===== src/rtl/eqed_sig_pkg.sv =====
// Shared types and constants for the E-QED signature checker.
// Optional serial unload is enabled by the EQED_SIG_UNLOAD_EN macro.
package eqed_sig_pkg;

  localparam int MISR_W_DEF = 6;
  localparam int IN_W_DEF   = 2;
  localparam int OUT_W_DEF  = 3;
  localparam int WINDOW_DEF = 5;

  typedef enum logic [1:0] {
    ST_IDLE    = 2'd0,
    ST_CAPTURE = 2'd1,
    ST_CHECK   = 2'd2
`ifdef EQED_SIG_UNLOAD_EN
    , ST_UNLOAD = 2'd3
`endif
  } state_e;

  // Seed has only the top stage set, e.g. 6'b100000 for a 6-stage MISR.
  function automatic logic [63:0] misr_seed(input int w);
    misr_seed = 64'd1 << (w - 1);
  endfunction

endpackage


===== src/rtl/eqed_misr.sv =====
// Multiple-input signature register: seeded with only the top stage set,
// data bit j folds into even stage 2j (bit 0 into the feedback stage).
module eqed_misr
  import eqed_sig_pkg::*;
#(
  parameter int W   = MISR_W_DEF,
  parameter int D_W = IN_W_DEF
) (
  input  logic           clk,
  input  logic           rst,
  input  logic           seed_load,
  input  logic           en,
  input  logic [D_W-1:0] d,
  output logic [W-1:0]   sig
);

  localparam int            PAD_W = (W + 1) / 2;
  localparam logic [W-1:0]  SEED  = W'(misr_seed(W));

  logic [W-1:0]     sig_q, sig_d;
  logic [W-1:0]     upd;
  logic [PAD_W-1:0] d_pad;

  always_comb begin
    d_pad  = PAD_W'(d);
    upd    = '0;
    upd[0] = sig_q[W-2] ^ sig_q[W-1] ^ d_pad[0];
    for (int k = 1; k < W; k++) begin
      upd[k] = sig_q[k-1];
      if (k % 2 == 0) upd[k] = upd[k] ^ d_pad[k/2];
    end
    sig_d = sig_q;
    if (seed_load) sig_d = SEED;
    else if (en)   sig_d = upd;
  end

  always_ff @(posedge clk) begin
    if (rst) sig_q <= SEED;
    else     sig_q <= sig_d;
  end

  assign sig = sig_q;

endmodule


===== config.mk =====
export PLATFORM = ihp-sg13g2
export DESIGN_NAME = eqed_misr
export DESIGN_NICKNAME = d
export VERILOG_FILES = /design/src/rtl/eqed_sig_pkg.sv /design/src/rtl/eqed_misr.sv
export SDC_FILE = /design/constraint.sdc
export NUM_CORES = 1
export LEC_CHECK = 0
export ABC_AREA = 1
export ABC_CLOCK_PERIOD_IN_PS = 800
export BUFFER_PORTS_ARGS = -buffer_cell sg13g2_buf_2
export CORE_AREA = 20 20 83 86
export CTS_CLUSTER_SIZE = 6
export DETAILED_ROUTE_END_ITERATION = 10
export DIE_AREA = 0 0 103 106
export SLEW_MARGIN = 10
export SYNTH_ARGS = -nofsm -noshare
export SYNTH_HDL_FRONTEND = slang
export SYNTH_SLANG_ARGS = --single-unit

===== constraint.sdc =====
create_clock -name clk -period 0.8 [get_ports clk]
set_input_delay 0.24 -clock clk [delete_from_list [all_inputs] [get_ports clk]]
set_output_delay 0.24 -clock clk [all_outputs]
set_load 0.05 [all_outputs]

**Word-level counts from Yosys, hierarchy flattened**

Index checks and enable logic that the tools add are counted.

- Input bits: 6
- Output and inout bits: 6
- Flip-flop bits (word level): 6

- Bitwise gates (word level): 3
- Reductions and logical operators: 1

Operators with widths:

| kind | number |
|---|---|
| 1-bit XOR | 3 |
| 2-bit OR reduction | 1 |

**Longest topological paths before layout**

Gate-level depths: netlist (run 1).

- Depth in word-level cells: 2
- Gate-level depth with buffers: 5

**Least setup slack after synthesis (run 1)**

Ideal clock, no wire load.

- Path kind: flip-flop to flip-flop
- Start point: reg sig_q[5], in the netlist sig[5]
- End point: reg sig_q[0], in the netlist sig[0]
- Arrival: 660 ps
- Cell stages (with the launch flop): 5
- Path slack: 22 ps
- Setup time: 118 ps
- Cells stage by stage: dfrbpq_1 -> xor2_1 -> nand2_1 -> nor2b_1 -> nor2b_2

- Word-level cells in the longest chain between the ends: 2

Ends and longest elaborated chain:

| what | RTL line | source |
|---|---|---|
| from (decl) | eqed_misr.sv:20 | `logic [W-1:0] sig_q, sig_d;` |
| from (signal assigned) | eqed_misr.sv:39 | `else sig_q <= sig_d;` |
| 1-bit XOR (2 in a row) | eqed_misr.sv:27 | `upd[0] = sig_q[W-2] ^ sig_q[W-1] ^ d_pad[0];` |

Every way passes these cells.
A chain may end at the register's enable or synchronous reset.

**Worst setup path after layout (run 1)**

- Start point: reg sig_q[4], in the netlist sig[4]
- End point: out sig[4]

RTL lines:

| what | RTL line | source |
|---|---|---|
| to (decl) | eqed_misr.sv:14 | `output logic [W-1:0] sig` |

No word-level cell between the ends.

==> results of run 1 <==
kinds of logic after synthesis:
kind of cell,share of synthesized area
other,0.0129
AOI/OAI and AO/OA,0.129
and+or+nand+nor,0.168
buffers and inverters,0.0903
DFF,0.523
xor gates and xnor gates,0.0774
metal layers:
metal	routed length, µm	vias up
Metal5	0	-
Metal1	-	142
Metal3	584	0
Metal2	473	99
Metal4	0	0
cells in the mapped netlist:
master    n  area, µm²
dfrbpq_1  6        294
nand2_1   5       36.3
a21oi_1   4       36.3
buf_1     4       29.0
inv_1     4       21.8
o21ai_1   4       36.3
nor2b_1   2       18.1
xnor2_1   2       29.0
nand3_1   1       9.07
nor2_1    1       7.26
nor2_2    1       10.9
nor2b_2   1       12.7
tiehi     1       7.26
xor2_1    1       14.5
per-stage QoR:
| step | setup WS (ps) | std cells | hold slack [ps] | util | power [µW] |
|---|---|---|---|---|---|
| floorplan | 21.8 | 42 | 279 | - | 473 |
| global placement | 54.5 | 49 | 303 | 0.177 | 496 |
| detailed placement | 45.3 | 49 | 300 | 0.177 | 497 |
| CTS | 7.75 | 52 | 278 | 0.186 | 637 |
| global route | 0.519 | 52 | 278 | 0.189 | 660 |
| finish | 39.8 | 52 | 279 | 0.189 | 634 |
repair_timing:
item	CTS	global route
gates resized for setup	1	2
setup endpoints to repair	1	1
hold endpoints to repair	0	0
hold buffers	0	0
how the worst max path moves through the flow:
stage	start	to	slack (ps)
after floorplan	sig[5]	sig[0]	20
after global placement	rst	sig[0]	50
after detailed placement	rst	sig[0]	50
after CTS	sig[5]	sig[5]	8
after global routing	sig[1]	sig[1]	0.5
final	sig[4]	sig[4]	40
layout make-up:
| cell class | instances | area (µm²) | share of cell area |
|---|---|---|---|
| clock buffer | 3 | 27.2 | 0.0382 |
| inverter | 4 | 21.8 | 0.0305 |
| multi-input combinational | 22 | 210 | 0.295 |
| sequential | 6 | 296 | 0.415 |
| tie | 6 | 43.5 | 0.0611 |
| timing repair buffer | 11 | 114 | 0.160 |
report_power, final:
group / switching, µW / internal, µW / total, µW
registers: 6.89 / 415 / 422
clock network: 64.1 / 73.5 / 138
logic: 44.3 / 29.9 / 74.1
total: 115 / 518 / 634
==> impl_metrics.tcl, run 1 <==
set metrics [dict create \
    final_common_cell "buf_2" \
    min_period_over_period 0.950 \
    synth-seq-cells 6 \
    yosysWarnings 1 \
    die-area_um2 10900 \
    synthDistinctLibCells 14 \
    htree_num_levels 1 \
    hp-start "en" \
    fmax_mhz 1320 \
    cts_sinks 6 \
    syn_to_final_growth_pct 26.8 \
    cts_tree "done" \
    worstHoldEndpoint "sig[2]" \
    core_area_um2 3770 \
    gr-total-overflow 0 \
    synth_area_per_cell_um2 15.2 \
    final_hold_viol_count 0 \
    arrival_ps 520 \
    worst-path-stages 1 \
    largest_reg_flops 6 \
    end_kind "output port" \
    rsz0062_at_grt "false" \
    ys_seq_area_frac 0.523 \
    fillCellCount 282 \
    grt_pass1_wl_um 1640 \
    ios 12 \
    final_cell_mix "13 x buf_2, 6 x tiehi, 5 x nand2_1, 5 x dfrbpq_1" \
    grt_use_metal4 0 \
    worst-path-buf-inv 1 \
    wl_um 1060 \
    powerDensity_nw_per_um2 889 \
    reg2reg_from "sig[5]" \
    clockBufferDepth 2 \
    cp-start-kind "flop" \
    worst_r2r_endpoint "sig[0]" \
    dr.pass1.iters 2 \
    syn_area_um2 562 \
    drive_gt1_frac 0.327 \
    drv_fanout 0 \
    grt-busiest-layer "Metal3" \
    num_vias 241 \
    final_cell_area_um2 713 \
    clk_pin_slew_ps 40 \
    rrSetupSlack_ps 170 \
    taps 0 \
    dpl_cell_area_um2 670 \
    worstPathCellList "buf_2" \
    track_usage 0.0157 \
    critPathSlowestCell "dfrbpq_1" \
    slew_viol_final 0 \
    critPathTopFamily "flip-flops" \
    grt_use_metal3 0.0323 \
    vdd_ir_drop_max_mv 2.68 \
    io_buffers 11 \
    n_antenna_cell 0 \
    place.gp.congestion 0.519 \
    fin_crit_ps 760 \
    antenna_found_initial 0 \
    drtAntennaViolNets 0 \
    die_x_um 103 \
    clk_latency_ps 140 \
    hold_path_depth 2 \
    wl_per_cell_um 20.3 \
    nets 60 \
    final.setup_skew_ps 1.64 \
    finalSetupViolations 0 \
    worstPathRequired_ps 560 \
    grt_use_metal2 0.0299 \
    syn_inst 37 \
    rows 16 \
    leakage_uw 0.192 \
    cpPeakStageDelay_ps 210 \
    drtIter0Drc 5 \
    routed_via_density 4.63 \
    hp-class "in2reg" \
    grt_pass1_vias 263 \
    die_h_um 106 \
    grt_max_degree 8 \
    cts-root-buf "buf_2" \
    initial_core_util 0.149 \
    rr_worst_depth 5 \
    crit_type "reg2out" \
    worst_pin_slew_ps 123 \
    drc 0 \
    crit_fanout 4 \
    cap_viol_max_count 0 \
    maxSlewHeadroom 0.951 \
    status "finished, final reports clean" \
    cts_setup_buffers 0 \
    tns_ps 0 \
    cts_buffers 3 \
]
Power figures use the tool's default switching activity.
==> run 2, diff against run 1 <==
--- a/config.mk
+++ b/config.mk
@@ -8,10 +8,11 @@
 export ABC_AREA = 1
 export ABC_CLOCK_PERIOD_IN_PS = 800
 export BUFFER_PORTS_ARGS = -buffer_cell sg13g2_buf_2
-export CORE_AREA = 20 20 83 86
+export CORE_AREA = 24 24 87 90
 export CTS_CLUSTER_SIZE = 6
 export DETAILED_ROUTE_END_ITERATION = 10
-export DIE_AREA = 0 0 103 106
+export DIE_AREA = 0 0 111 114
+export SETUP_SLACK_MARGIN = 0.4
 export SLEW_MARGIN = 10
 export SYNTH_ARGS = -nofsm -noshare
 export SYNTH_HDL_FRONTEND = slang
==> run 2 against run 1 <==
Design area up 29%. Die area rose by 16%. Register-to-register slack lost 50 ps. Setup slack better by 63 ps. Flip-flop and latch count unchanged. Combinational power up 48%. Clock-buffer cell count stayed put. Non-clock buffer count rose by 8. Sequential share of layout area fell by 8.4 points. Total power increased by 6.9%. Sequential power grew 0.9%.
==> impl_metrics.tcl, run 2 (synthesis gave the netlist of run 1 again) <==
set metrics [dict create \
    drtAntennaViolNets 0 \
    rows 16 \
    arrival_ps 460 \
    end_kind "output port" \
    crit_type "reg2out" \
    cts_tree "done" \
    cap_viol_max_count 0 \
    n_antenna_cell 0 \
    cts_sinks 6 \
    drtIter0Drc 22 \
    tns_ps 0 \
    clk_latency_ps 150 \
    hp-start "en" \
    antenna_found_initial 0 \
    die-area_um2 12700 \
    initial_core_util 0.148 \
    worstHoldEndpoint "sig[2]" \
    final_hold_viol_count 0 \
    worst-path-buf-inv 1 \
    grt_pass1_wl_um 1780 \
    die_h_um 114 \
    fin_crit_ps 697 \
    routed_via_density 4.50 \
    syn_to_final_growth_pct 63.9 \
    slew_viol_final 0 \
    vdd_ir_drop_max_mv 3.40 \
    drc 0 \
    final_common_cell "buf_8" \
    hold_path_depth 2 \
    leakage_uw 0.186 \
    taps 0 \
    cpPeakStageDelay_ps 210 \
    num_vias 270 \
    maxSlewHeadroom 0.970 \
    postCtsHoldBufs 0 \
    drive_gt1_frac 0.467 \
    final_cell_mix "10 x buf_8, 9 x buf_2, 6 x dfrbpq_2, 6 x tiehi, 5 x nand2_1" \
    powerDensity_nw_per_um2 735 \
    finalSetupViolations 0 \
    critPathTopFamily "flip-flops" \
    worstPathCellList "buf_8" \
    track_usage 0.0141 \
    io_buffers 11 \
    clockBufferDepth 2 \
    fmax_mhz 1430 \
    rrSetupSlack_ps 120 \
    grt_max_degree 8 \
    final.setup_skew_ps 0.858 \
    gr-total-overflow 0 \
    worst_r2r_endpoint "sig[0]" \
    clk_pin_slew_ps 40 \
    dr.pass1.iters 3 \
    hp-class "in2reg" \
    rsz0062_at_grt "true" \
    rr_worst_depth 6 \
    critPathSlowestCell "dfrbpq_2" \
    fillCellCount 274 \
    reg2reg_from "sig[5]" \
    drv_fanout 0 \
    largest_reg_flops 6 \
    setup_slack_ps 103 \
    crit_start "sig[5]" \
    crit_fanout 4 \
    dpl.hpwl_um 912 \
    post-place-ws_ps 34.5 \
    place.gp.congestion 0.488 \
    wl_per_cell_um 19.8 \
    worst_pin_slew_ps 75.8 \
    fin_total_pwr_uw 678 \
    ios 12 \
    nets 68 \
    cts-root-buf "buf_2" \
    htree_num_levels 1 \
    cp-start-kind "flop" \
    die_x_um 111 \
    grt_pass1_vias 281 \
    worstPathRequired_ps 560 \
    min_period_over_period 0.871 \
    wl_um 1190 \
    core_area_um2 3800 \
    status "finished, final reports clean" \
    cts_buffers 3 \
]
run 2: changes by cell type in the layout (fill, tap and decap cells not counted):
cell      change
dfrbpq_2      +5
inv_1         -1
buf_2         -4
dfrbpq_1      -5
inv_2         +1
buf_8         +9
buf_1         +3
run 2: worst max-delay path by stage:
stage                     slack, ps      to  depth (start not counted)
after floorplan                 140  sig[0]                          4
after global placement           40  sig[0]                          4
after detailed placement         30  sig[0]                          4
after CTS                        90  sig[5]                          1
after global routing             70  sig[0]                          6
final                           100  sig[5]                          1
run 2: per-stage QoR:
step	util	cells	cell area, µm²	hold WS, ps
after floorplan	-	42	677	292
after global placement	0.179	49	682	294
after detailed placement	0.179	49	682	298
after CTS	0.225	57	855	283
after global routing	0.242	60	922	287
final	0.242	60	922	284
run 2: timing repair:
| item | CTS | global route |
|---|---|---|
| endpoints found under the hold margin | 0 | 0 |
| resized for setup | 17 | 2 |
| pin swaps | 3 | 3 |
| endpoints found under the setup margin | 12 | 12 |
| setup buffers | 5 | 3 |
run 2: power breakdown:
group | switching [µW] | internal, µW
logic | 49.9 | 59.8
clock network | 68.6 | 73.6
registers | 7.39 | 418
total | 126 | 552
run 2: per-layer routing:
metal | GRT usage | vias up | wire length, µm
Metal1 | - | 157 | -
Metal4 | 0 | 0 | 2
Metal5 | 0 | - | 0
Metal2 | 0.0324 | 111 | 667
Metal3 | 0.0250 | 2 | 518
run 2: final cells by class:
type | instances | area, µm² | share of cell area
Clock buffer | 3 | 27.2 | 0.0295
Tie cell | 6 | 43.5 | 0.0472
Timing Repair Buffer | 19 | 312 | 0.339
Sequential cell | 6 | 305 | 0.331
Multi-Input combinational cell | 22 | 210 | 0.228
Inverter | 4 | 23.6 | 0.0256
